**src/rtl/prog_loader_if.sv**
```systemverilog
// prog_loader_if: byte-stream input, RAM write port and CPU control bundle for prog_loader
//   in_valid/in_data/in_ready : valid/ready byte stream from the boot source
//   ram_addr/ram_data/ram_wren : registered RAM write port
//   cpu_run/cpu_halt           : CPU stage control
//   busy/done/error/loaded     : loader status
interface prog_loader_if;
    logic       in_valid;
    logic [7:0] in_data;
    logic       in_ready;
    logic [7:0] ram_addr;
    logic [7:0] ram_data;
    logic       ram_wren;
    logic       cpu_run;
    logic       cpu_halt;
    logic       busy;
    logic       done;
    logic       error;
    logic [8:0] loaded;
    modport master (
        output in_valid, in_data,
        input  in_ready, ram_addr, ram_data, ram_wren, cpu_run, cpu_halt, busy, done, error, loaded
    );
    modport slave (
        input  in_valid, in_data,
        output in_ready, ram_addr, ram_data, ram_wren, cpu_run, cpu_halt, busy, done, error, loaded
    );
endinterface

```
**src/rtl/prog_loader.sv**
```systemverilog
// prog_loader: receives a MAGIC/len/payload/checksum frame and writes it to RAM, then starts the CPU
//   clk, rst : rising-edge clock, synchronous active-high reset
//   bus      : prog_loader_if.slave (byte stream in, RAM write port, CPU run/halt, status out)
module prog_loader #(
    parameter logic [7:0] BASE_ADDR = 8'h00,
    parameter logic [7:0] MAGIC     = 8'hA5
) (
    input  logic          clk,
    input  logic          rst,
    prog_loader_if.slave  bus
);
    typedef enum logic [2:0] {IDLE, LEN, DATA, CSUM, START, ERR} state_t;
    state_t     state_q;
    logic [8:0] len_q, idx_q, idx_d, loaded_q;
    logic [7:0] sum_q, addr_q, data_q;
    logic       wren_q, done_q, error_q, take;
    // START is the only state that refuses a byte; reset also blocks acceptance
    assign bus.in_ready = ~rst & (state_q != START);
    assign take         = bus.in_valid & bus.in_ready;
    assign idx_d        = idx_q + 9'd1;
    assign bus.ram_addr = addr_q;
    assign bus.ram_data = data_q;
    assign bus.ram_wren = wren_q;
    assign bus.cpu_run  = state_q == START;
    assign bus.cpu_halt = state_q inside {LEN, DATA, CSUM, ERR};
    assign bus.busy     = state_q inside {LEN, DATA, CSUM, START};
    assign bus.done     = done_q;
    assign bus.error    = error_q;
    assign bus.loaded   = loaded_q;
    always_ff @(posedge clk) begin
        if (rst) begin
            state_q  <= IDLE;
            len_q    <= '0;
            idx_q    <= '0;
            sum_q    <= '0;
            loaded_q <= '0;
            addr_q   <= BASE_ADDR;
            data_q   <= '0;
            wren_q   <= 1'b0;
            done_q   <= 1'b0;
            error_q  <= 1'b0;
        end else begin
            wren_q <= 1'b0;
            case (state_q)
                IDLE, ERR: if (take && bus.in_data == MAGIC) begin
                    state_q  <= LEN;
                    done_q   <= 1'b0;
                    error_q  <= 1'b0;
                    loaded_q <= '0;
                end
                LEN: if (take) begin
                    // a length byte of zero encodes a full 256-byte image
                    len_q   <= {bus.in_data == 8'd0, bus.in_data};
                    sum_q   <= '0;
                    idx_q   <= '0;
                    state_q <= DATA;
                end
                DATA: if (take) begin
                    wren_q   <= 1'b1;
                    addr_q   <= BASE_ADDR + idx_q[7:0];
                    data_q   <= bus.in_data;
                    sum_q    <= sum_q + bus.in_data;
                    idx_q    <= idx_d;
                    loaded_q <= loaded_q + 9'd1;
                    if (idx_d == len_q) state_q <= CSUM;
                end
                CSUM: if (take) begin
                    if (bus.in_data == sum_q) begin
                        state_q <= START;
                        done_q  <= 1'b1;
                    end else begin
                        state_q <= ERR;
                        error_q <= 1'b1;
                    end
                end
                default: state_q <= IDLE;
            endcase
        end
    end
endmodule

```
**src/flat_wrapper.sv**
```systemverilog
// flat-port wrapper written by rule: the top's interface ports become plain ports
module prog_loader_flat 
#(
    parameter logic [7:0] BASE_ADDR = 8'h00,
    parameter logic [7:0] MAGIC     = 8'hA5
)
  (clk, rst, bus_in_valid, bus_in_data, bus_in_ready, bus_ram_addr, bus_ram_data, bus_ram_wren, bus_cpu_run, bus_cpu_halt, bus_busy, bus_done, bus_error, bus_loaded);
  prog_loader_if bus_i ();
  input  logic clk;
  input  logic rst;
  input wire logic [$bits(bus_i.in_valid)-1:0] bus_in_valid;
  input wire logic [$bits(bus_i.in_data)-1:0] bus_in_data;
  output wire logic [$bits(bus_i.in_ready)-1:0] bus_in_ready;
  output wire logic [$bits(bus_i.ram_addr)-1:0] bus_ram_addr;
  output wire logic [$bits(bus_i.ram_data)-1:0] bus_ram_data;
  output wire logic [$bits(bus_i.ram_wren)-1:0] bus_ram_wren;
  output wire logic [$bits(bus_i.cpu_run)-1:0] bus_cpu_run;
  output wire logic [$bits(bus_i.cpu_halt)-1:0] bus_cpu_halt;
  output wire logic [$bits(bus_i.busy)-1:0] bus_busy;
  output wire logic [$bits(bus_i.done)-1:0] bus_done;
  output wire logic [$bits(bus_i.error)-1:0] bus_error;
  output wire logic [$bits(bus_i.loaded)-1:0] bus_loaded;
  assign bus_i.in_valid = bus_in_valid;
  assign bus_i.in_data = bus_in_data;
  assign bus_in_ready = bus_i.in_ready;
  assign bus_ram_addr = bus_i.ram_addr;
  assign bus_ram_data = bus_i.ram_data;
  assign bus_ram_wren = bus_i.ram_wren;
  assign bus_cpu_run = bus_i.cpu_run;
  assign bus_cpu_halt = bus_i.cpu_halt;
  assign bus_busy = bus_i.busy;
  assign bus_done = bus_i.done;
  assign bus_error = bus_i.error;
  assign bus_loaded = bus_i.loaded;
  prog_loader #(.BASE_ADDR(BASE_ADDR), .MAGIC(MAGIC)) u_core (.clk(clk), .rst(rst), .bus(bus_i));
endmodule
```
**config.mk**
```make
export PLATFORM = asap7
export DESIGN_NAME = prog_loader_flat
export DESIGN_NICKNAME = d
export VERILOG_FILES = /design/src/rtl/prog_loader_if.sv /design/src/rtl/prog_loader.sv /design/src/flat_wrapper.sv
export SDC_FILE = /design/constraint.sdc
export NUM_CORES = 1
export LEC_CHECK = 0
export BUFFER_PORTS_ARGS = -buffer_cell BUFx2_ASAP7_75t_R
export CORE_MARGIN = 1
export CORE_UTILIZATION = 53
export CORNER = BC
export CTS_BUF_LIST = BUFx8_ASAP7_75t_R
export CTS_CLUSTER_DIAMETER = 30
export CTS_CLUSTER_SIZE = 30
export DETAILED_ROUTE_END_ITERATION = 10
export PLACE_DENSITY = 0.75
export SLEW_MARGIN = 10
export SYNTH_ARGS = -nofsm -noshare
export SYNTH_HDL_FRONTEND = slang
export SYNTH_SLANG_ARGS = --single-unit
```
**constraint.sdc**
```tcl
# times in ps, capacitances in fF
create_clock -name clk -period 310 [get_ports clk]
set_input_delay 0 -clock clk [delete_from_list [all_inputs] [get_ports clk]]
set_output_delay 0 -clock clk [all_outputs]
set_load 3 [all_outputs]
```
==> results.json, run 1 <==
{
  "outcome": "completed",
  "finalMaxSlewViolations": 0,
  "cts.path.max_buffers": 2,
  "min_period_ps": 278,
  "p_per_area_mw_per_mm2": 10800,
  "period_share": 0.896,
  "holdWs_ps": 1.91,
  "tightestPinTransition_ps": 87.8,
  "start_util": 0.543,
  "yosys_warnings": 1,
  "max_freq_ghz": 3.60,
  "critPathKind": "register to register",
  "utilization": 0.625,
  "worstSkewPairLatency_ps": 40,
  "num_rows": 34,
  "grt_pass1_wl_um": 1380,
  "drtAntennaViolNets": 0,
  "rr_worst_depth": 11,
  "path_cells": "INVx1 -> NAND2x1 -> FAx1 -> MAJx2 -> MAJx2 -> FAx1 -> NOR2x1 -> OA221x2 -> OR3x1 -> AO21x1 -> AOI21x1",
  "synth_top_area_frac": 0.357,
  "cp_max_fo": 4,
  "critPathCaptureType": "register",
  "io_pins": 43,
  "ys_types": 36,
  "yosysSeqAreaShare": 0.357,
  "synth_top_cell_by_area": "DFFHQNx1",
  "coreArea_um2": 85.8,
  "cpPeakStageDelay_ps": 49,
  "cp_num_buf_inv": 1,
  "hp-class": "input pin to register",
  "critPathRequiredTime_ps": 340,
  "netlist_instances": 374,
  "clk_pin_slew_ps": 11,
  "synth.area.top_cells": "DFFHQNx1 36%, NAND2x1 8.3%, OA211x2 6.0%, INVx1 5.4%, OA21x2 4.6%",
  "max_cap_viol_count": 0,
  "fp.dieArea_um2": 129,
  "cts_made_buffers": 9,
  "rr_endpoint": "u_core.sum_q[7]",
  "postCtsResizedCells": 0,
  "crit_path_start_kind": "register",
  "synth.ff_latch_count": 57,
  "diodes": 0,
  "hold_end": "u_core.bus.ram_data[4]",
  "syn_nets": 389,
  "r2r_slack_ps": 32,
  "fin_nets": 441,
  "worstPathArrival_ps": 308,
  "avgSynthCellArea_um2": 0.124,
  "reg2reg_from": "u_core.sum_q[0]",
  "gr-usage-all-layers": 0.0826,
  "whs_path_depth": 3,
  "numPortBuffers": 42,
  "grt_start_max_net_pins": 26,
  "cts.htree.levels": 3,
  "syn_to_final_growth_pct": 15.3,
  "vdd_drop_max_uv": 3960,
  "chipHeight_um": 11.4,
  "leakage_uw": 0.0368,
  "wire_per_inst_um": 1.67,
  "dr.first_iter.drc_count": 120,
  "finalSetupViolCount": 0,
  "vias": 3280,
  "rsz0062_at_grt": "false",
  "timing.final.hold_violations": 0,
  "cts_sinks": 57,
  "drive_gt1_frac": 0.404,
  "die_x_um": 11.4,
  "hold_start": "bus_in_data[4]",
  "root_buffer": "BUFx8",
  "gp_congestion": 0.540,
  "grt_pass1_vias": 3085,
  "overflow": 0,
  "finClkSkew_ps": 2.34,
  "slowest_stage": "DFFHQNx1",
  "cts_tree": "built",
  "setup_tns_ps": 0,
  "vias_per_cell": 6.57,
  "slew_headroom": 0.726,
  "drc_errors": 0,
  "dr.pass1.iters": 3,
  "syn_area_um2": 46.5,
  "path_delay_family": "adder cells",
  "routed_wl_um": 831,
  "dp_hpwl_um": 592
}
[through the flow]
step | area (µm²) | setup slack, ps | cells | power [µW]
floorplan | 46.5 | 38.8 | 374 | 303
global placement | 50.3 | 33.2 | 467 | 310
detailed placement | 50.3 | 27.9 | 467 | 310
CTS | 53.6 | 32.1 | 499 | 579
global route | 53.6 | 26.6 | 499 | 589
finish | 53.6 | 32.4 | 499 | 578
[how the worst max path moves through the flow]
stage / from / end / slack [ps] / cells after the start
floorplan: u_core.sum_q[0] / u_core.sum_q[7] / 39 / 12
global placement: u_core.sum_q[0] / u_core.sum_q[7] / 33 / 12
detailed placement: u_core.sum_q[0] / u_core.sum_q[7] / 28 / 12
CTS: u_core.sum_q[0] / u_core.sum_q[7] / 32 / 11
global route: u_core.sum_q[0] / u_core.sum_q[7] / 27 / 11
finish: u_core.sum_q[0] / u_core.sum_q[7] / 32 / 11
[state kept, by name (all words and copies together) (netlist names)]
register             count
u_core.bus.ram_wren      1
u_core.len_q             9
u_core.bus.done          1
u_core.bus.ram_addr      8
u_core.bus.error         1
u_core.bus.ram_data      8
u_core.bus.loaded        9
u_core.idx_q             9
u_core.sum_q             8
u_core.state_q           3
[cell families (layout without fill, tap and decap cells)]
group                      after synthesis  count (layout)  share of synthesized area
and+or+nand+nor                        131             131                      0.260
AOI/OAI and AO/OA                       79              79                      0.192
buffers and inverters                   79             136                     0.0918
DFF                                     57              57                      0.357
xor gates and xnor gates                22              22                     0.0764
adders and majority gates                6               6                     0.0232
[cells in the mapped netlist]
cell,count
AND2x2,17
AND3x1,15
AND4x1,4
AND5x1,2
AO211x2,1
AO21x1,16
AO221x1,1
AOI211x1,1
AOI21x1,6
BUFx2,16
BUFx3,4
BUFx4f,1
BUFx6f,1
DFFHQNx1,57
FAx1,4
INVx1,57
MAJx2,2
NAND2x1,44
NAND3x1,1
NOR2x1,12
OA211x2,24
OA21x2,21
OA221x2,1
OA31x2,1
OAI21x1,5
OAI22x1,2
OR2x2,6
OR2x6,1
OR3x1,12
OR3x2,1
OR3x4,2
OR4x1,11
OR5x1,3
XNOR2x1,2
XNOR2x2,9
XOR2x2,11
[layer usage]
metal	track usage	up-vias	wire length (µm)
M4	0.0246	36	66
M7	0	-	0
M6	0	0	0
M1	-	1328	-
M3	0.163	158	407
M2	0.187	1758	329
M5	0.0281	0	27
[layout by cell type (no fill, tap or decap), types with 2 or more instances in the layout]
cell type,Yosys,routed
INVx1,57,59
BUFx2,16,58
DFFHQNx1,57,57
NAND2x1,44,44
OA211x2,24,24
OA21x2,21,21
AND2x2,17,17
AO21x1,16,16
AND3x1,15,15
NOR2x1,12,12
OR3x1,12,12
OR4x1,11,11
XOR2x2,11,11
BUFx8,0,10
XNOR2x2,9,9
OR2x2,6,6
AOI21x1,6,6
OAI21x1,5,5
AND4x1,4,4
FAx1,4,4
BUFx3,4,4
OR5x1,3,3
MAJx2,2,2
OR3x4,2,2
XNOR2x1,2,2
OAI22x1,2,2
AND5x1,2,2
INVx3,0,2
[report_power, final]
part           internal (µW)  switching, µW
clock                    154            118
sequential               278          0.127
combinational           12.1           15.8
total                    444            134
[timing repair]
| action | 4_1_cts | 5_1_grt |
|---|---|---|
| setup buffers | 0 | 0 |
| hold buffers | 16 | 0 |
| hold endpoints to repair | 23 | 0 |
[tightest hold or removal path, delay by kind of cell]
| family | cells | cell delay [ps] |
|---|---|---|
| buf+inv | 2 | 29 |
| compound gates | 1 | 23 |
[cell type report]
| cell class | count | area (µm²) |
|---|---|---|
| inverter | 57 | 2.49 |
| timing repair buffer | 63 | 4.72 |
| clock buffer | 10 | 1.75 |
| tap | 68 | 1.98 |
| clock inverter | 6 | 0.423 |
| sequential | 57 | 16.6 |
| fill | 464 | 32.1 |
| multi-input combinational | 238 | 25.6 |
Power figures use the tool's default switching activity.
==> run 2, diff against run 1 <==
--- a/config.mk
+++ b/config.mk
@@ -6,6 +6,7 @@
 export NUM_CORES = 1
 export LEC_CHECK = 0
 export BUFFER_PORTS_ARGS = -buffer_cell BUFx2_ASAP7_75t_R
+export CORE_ASPECT_RATIO = 1.5
 export CORE_MARGIN = 1
 export CORE_UTILIZATION = 53
 export CORNER = BC
==> run 2 against run 1 <==
Against the previous run: worst hold slack got worse by 0.25 ps; sequential share of layout area shrank 0.28 points; utilization grew 0.15 points; worst setup slack got worse by 3.3 ps; critical path depth did not move; die area grew 0.61%; highest routed layer unchanged; non-clock buffer count unchanged; clock skew shrank 0.056 ps; sequential power about the same; largest cell class unchanged; critical endpoint unchanged; global-route usage up 0.32 points; via count increased by 1.8%; largest power group is now clock; maximum frequency fell by 1.2%.
==> results.json, run 2 (synthesized netlist as in run 1, its figures left out) <==
{
  "power_frac_comb": 0.048,
  "cts_sinks": 57,
  "critPathRequiredTime_ps": 340,
  "drive_gt1_frac": 0.408,
  "slowest_stage": "DFFHQNx1",
  "finClkSkew_ps": 2.29,
  "root_buffer": "BUFx8",
  "vias": 3339,
  "p_sw_uw": 141,
  "min_period_ps": 281,
  "die_x_um": 9.65,
  "p_clk_frac": 0.479,
  "coreArea_um2": 86.3,
  "use_m3": 0.179,
  "worstSkewPairLatency_ps": 41,
  "chipHeight_um": 13.5,
  "dr.pass1.iters": 3,
  "final_common_cell": "BUFx2",
  "slew_headroom": 0.717,
  "vdd_drop_max_uv": 3690,
  "swShare": 0.241,
  "rsz0062_at_grt": "false",
  "use_m4": 0.0366,
  "cpPeakStageDelay_ps": 49,
  "vias_per_cell": 6.48,
  "hold_end": "u_core.bus.ram_data[6]",
  "final_cell_mix": "58 x BUFx2, 57 x INVx1, 57 x DFFHQNx1, 44 x NAND2x1, 24 x OA211x2",
  "drc_errors": 0,
  "seq_area_um2": 16.6,
  "hp-class": "input pin to register",
  "drtAntennaViolNets": 0,
  "fp.dieArea_um2": 130,
  "syn_to_final_growth_pct": 16.3,
  "fill_cells": 460,
  "path_delay_family": "adder cells",
  "setup_tns_ps": 0,
  "wire_per_inst_um": 1.64,
  "num_rows": 42,
  "worstPathArrival_ps": 311,
  "wl_m4_um": 76,
  "cts_made_buffers": 9,
  "grt_pass1_wl_um": 1400,
  "timing.final.hold_violations": 0,
  "grtUsagem2": 0.172,
  "grt_pass1_vias": 3109,
  "max_freq_ghz": 3.56,
  "multi_input_area_um2": 25.6,
  "rr_endpoint": "u_core.sum_q[7]",
  "reg2reg_from": "u_core.sum_q[0]",
  "cp_num_buf_inv": 1,
  "leakage_uw": 0.0368,
  "fin_nets": 441,
  "cts_tree": "built",
  "gr-usage-all-layers": 0.0859,
  "start_util": 0.539,
  "hold_start": "bus_in_data[6]",
  "routed_wl_um": 846,
  "pwr-share-seq": 0.473,
  "cts.htree.levels": 3,
  "finalSetupViolCount": 0,
  "rr_worst_depth": 11,
  "gp_congestion": 0.523,
  "cp_max_fo": 4,
  "p_per_area_mw_per_mm2": 10900,
  "tightestPinTransition_ps": 90.5,
  "cts.path.max_buffers": 2,
  "r2r_slack_ps": 29,
  "p_int_uw": 446,
  "dr.first_iter.drc_count": 46,
  "finalMaxSlewViolations": 0,
  "wl_m2_um": 303,
  "overflow": 0,
  "clk_pin_slew_ps": 11,
  "path_cells": "INVx1 -> NAND2x1 -> FAx1 -> MAJx2 -> MAJx2 -> FAx1 -> NOR2x1 -> OA221x2 -> OR3x1 -> AO21x1 -> AOI21x1",
  "period_share": 0.906,
  "busiest_layer": "M3",
  "diodes": 0,
  "whs_path_depth": 3,
  "wl_m3_um": 440,
  "dp_hpwl_um": 592,
  "io_pins": 43,
  "critPathKind": "register to register",
  "holdWs_ps": 1.66,
  "max_cap_viol_count": 0,
  "postCtsResizedCells": 0,
  "numPortBuffers": 42,
  "grt_start_max_net_pins": 26,
  "critPathCaptureType": "register",
  "crit_path_start_kind": "register",
  "outcome": "completed"
}
==> run 2: power groups by stage <==
stage	Clock (µW)	Sequential (µW)	Combinational, µW
detailed placement	0	287	23.4
global route	292	278	29.1
CTS	283	278	27.9
floorplan	0	287	16.6
global placement	0	287	23.4
finish	282	278	27.9
==> run 2: metal layers <==
layer | share of wire | up-vias
M7 | 0 | -
M6 | 0 | 0
M5 | 0.030 | 0
M4 | 0.090 | 31
M3 | 0.52 | 171
M2 | 0.36 | 1807
M1 | - | 1330
==> run 2: what timing repair did <==
action | 4_1_cts | 5_1_grt
endpoints found under the hold margin | 24 | 0
hold buffers | 16 | 0
setup buffers | 0 | 0
==> run 2: per-stage QoR <==
step | setup slack [ps] | total power [µW] | cell area, µm² | std cells | util
finish | 29.1 | 588 | 54.1 | 515 | 0.627
global route | 19.5 | 599 | 54.1 | 515 | 0.627
CTS | 30.8 | 589 | 54.1 | 515 | 0.627
detailed placement | 27.8 | 310 | 50.7 | 483 | 0.587
global placement | 32.3 | 310 | 50.7 | 483 | 0.587
floorplan | 38.8 | 303 | 46.5 | 374 | -
==> run 2: worst reg2reg max path, stage by stage, from the launching register on <==
cell and delay [ps]:
DFFHQNx1 49, INVx1 11, NAND2x1 14, FAx1 24, MAJx2 27, MAJx2 21, FAx1 33, NOR2x1 16
OA221x2 27, OR3x1 23, AO21x1 18, AOI21x1 8
==> run 2: layout make-up <==
| class | count | area share |
|---|---|---|
| tap | 84 | 0.0452 |
| clock buffer | 10 | 0.0323 |
| sequential | 57 | 0.307 |
| clock inverter | 6 | 0.00943 |
| multi-input combinational | 238 | 0.474 |
| inverter | 57 | 0.0461 |
| timing repair buffer | 63 | 0.0862 |
==> run 2: how the worst max path moves through the flow <==
stage                          from         endpoint  cells after the start
detailed placement  u_core.sum_q[0]  u_core.sum_q[7]                     12
floorplan           u_core.sum_q[0]  u_core.sum_q[7]                     12
CTS                 u_core.sum_q[0]  u_core.sum_q[7]                     11
finish              u_core.sum_q[0]  u_core.sum_q[7]                     11
global placement    u_core.sum_q[0]  u_core.sum_q[7]                     12
global route        u_core.sum_q[0]  u_core.sum_q[7]                     12
==> run 3, diff against run 2 <==
--- a/config.mk
+++ b/config.mk
@@ -14,6 +14,7 @@
 export CTS_CLUSTER_DIAMETER = 30
 export CTS_CLUSTER_SIZE = 30
 export DETAILED_ROUTE_END_ITERATION = 10
+export MAX_ROUTING_LAYER = M5
 export PLACE_DENSITY = 0.75
 export SLEW_MARGIN = 10
 export SYNTH_ARGS = -nofsm -noshare
==> run 3 against run 2 <==
Against the previous run: utilization is 0.12 points lower; wire length is 1.7% lower; sequential power hardly changed; global-route usage is 2.4 points higher; non-clock buffer count stayed put; first-iteration DRC count is 76% higher; largest cell class unchanged.
==> results.json, run 3 (synthesized netlist as in run 1, its figures left out) <==
{
  "min_period_ps": 280,
  "tightestPinTransition_ps": 90.8,
  "finalSetupViolCount": 0,
  "syn_to_final_growth_pct": 16.1,
  "fill_cells": 459,
  "postCtsResizedCells": 0,
  "cts_setup_buffers": 0,
  "p_total_uw": 574,
  "rr_worst_depth": 11,
  "multi_input_area_um2": 25.6,
  "path_cells": "INVx1 -> NAND2x1 -> FAx1 -> MAJx2 -> MAJx2 -> FAx1 -> NOR2x1 -> OA221x2 -> OR3x1 -> AO21x1 -> AOI21x1",
  "slew_headroom": 0.716,
  "cpPeakStageDelay_ps": 48,
  "path_delay_family": "adder cells",
  "dr.pass1.iters": 3,
  "utilization": 0.626,
  "drtAntennaViolNets": 0,
  "clk_pin_slew_ps": 11,
  "reg2reg_from": "u_core.sum_q[0]",
  "p_sw_uw": 131,
  "wire_per_inst_um": 1.62,
  "cts_sinks": 57,
  "outcome": "completed",
  "period_share": 0.903,
  "grt_start_max_net_pins": 26,
  "start_util": 0.539,
  "vias": 3243,
  "fin_nets": 441,
  "io_pins": 43,
  "dp.cells": 483,
  "rsz0062_at_grt": "false",
  "worstSkewPairLatency_ps": 40,
  "hp-class": "input pin to register",
  "drc_errors": 0,
  "critPathKind": "register to register",
  "cp.depth": 11,
  "dpl_worst_slack_ps": 26.5,
  "worstPathArrival_ps": 309,
  "diodes": 0,
  "crit_path_start_kind": "register",
  "routed_wl_um": 832,
  "finClkSkew_ps": 2.21,
  "grt_pass1_vias": 3102,
  "critPathCapture": "u_core.sum_q[7]",
  "gp_congestion": 0.554,
  "cts.path.max_buffers": 2,
  "slowest_stage": "DFFHQNx1",
  "critPathCaptureType": "register",
  "power_frac_comb": 0.049,
  "leakage_uw": 0.0366,
  "gr-usage-all-layers": 0.109,
  "pwr-share-seq": 0.485,
  "p_int_uw": 444,
  "vdd_drop_max_uv": 2950,
  "cts_made_buffers": 9,
  "vias_per_cell": 6.30,
  "cts.htree.levels": 3,
  "rr_endpoint": "u_core.sum_q[7]",
  "setup_ws_ps": 30.2,
  "dp_hpwl_um": 600,
  "cts_tree": "built",
  "cp_max_fo": 4,
  "swShare": 0.227,
  "coreArea_um2": 86.3,
  "overflow": 0,
  "r2r_slack_ps": 30,
  "final_cell_mix": "58 x INVx1, 58 x BUFx2, 57 x DFFHQNx1, 44 x NAND2x1, 24 x OA211x2",
  "cp-startpoint": "u_core.sum_q[0]",
  "fin_cells": 515,
  "hold_buffers": 16,
  "finalMaxSlewViolations": 0,
  "timing.final.hold_violations": 0,
  "max_cap_viol_count": 0,
  "root_buffer": "BUFx8",
  "p_clk_frac": 0.467,
  "dr.first_iter.drc_count": 81,
  "die_x_um": 9.65,
  "chipHeight_um": 13.5,
  "drive_gt1_frac": 0.406,
  "max_freq_ghz": 3.57,
  "p_per_area_mw_per_mm2": 10600,
  "num_rows": 42,
  "setup_tns_ps": 0,
  "cp_num_buf_inv": 1,
  "numPortBuffers": 42,
  "seq_area_um2": 16.6,
  "critPathRequiredTime_ps": 339,
  "fp.dieArea_um2": 130,
  "grt_pass1_wl_um": 1370
}
## run 3: per-stage QoR
| step | instance area [µm²] | hold slack [ps] |
|---|---|---|
| final | 54.0 | 2.92 |
| after floorplan | 46.5 | 11.1 |
| after global placement | 50.7 | 27.1 |
| after detailed placement | 50.7 | 27.6 |
| after CTS | 54.0 | 1.44 |
| after global routing | 54.0 | 1.50 |
## run 3: layer usage
layer / track usage / up-vias / share of wire / wire length, µm
M7: - / - / 0 / 0
M6: - / 0 / 0 / 0
M5: 0.0323 / 0 / 0.031 / 26
M4: 0.0282 / 24 / 0.066 / 55
M3: 0.174 / 134 / 0.52 / 434
M2: 0.174 / 1757 / 0.38 / 316
M1: - / 1328 / - / -
## run 3: how the worst min path moves through the flow
stage,from,end,cells after the start
floorplan,bus_in_data[2],u_core.bus.ram_data[2],1
global placement,rst,u_core.sum_q[7],2
detailed placement,bus_in_data[1],u_core.len_q[1],2
CTS,bus_in_data[6],u_core.bus.ram_data[6],3
global route,bus_in_data[0],u_core.len_q[0],3
finish,bus_in_data[6],u_core.bus.ram_data[6],3
## run 3: worst reg2reg max path, stage by stage, from the launching register on
cell and delay [ps]:
DFFHQNx1 48, INVx1 11, NAND2x1 13, FAx1 24, MAJx2 27, MAJx2 21
FAx1 32, NOR2x1 15, OA221x2 27, OR3x1 23, AO21x1 19, AOI21x1 8
## run 3: final cells by class
class                   count  share of cell area
multi-input cells         238               0.475
flip-flops and latches     57               0.308
repair buffers             63              0.0863
inverters                  57              0.0461
well taps                  84              0.0453
clock buffers              10              0.0324
clock inverters             6             0.00756
## run 3: power groups by stage
stage / registers [µW] / logic [µW] / clock network (µW)
floorplan: 287 / 16.6 / 0
global placement: 287 / 23.4 / 0
detailed placement: 287 / 23.4 / 0
CTS: 278 / 27.9 / 271
global route: 278 / 29.0 / 280
finish: 278 / 27.9 / 268
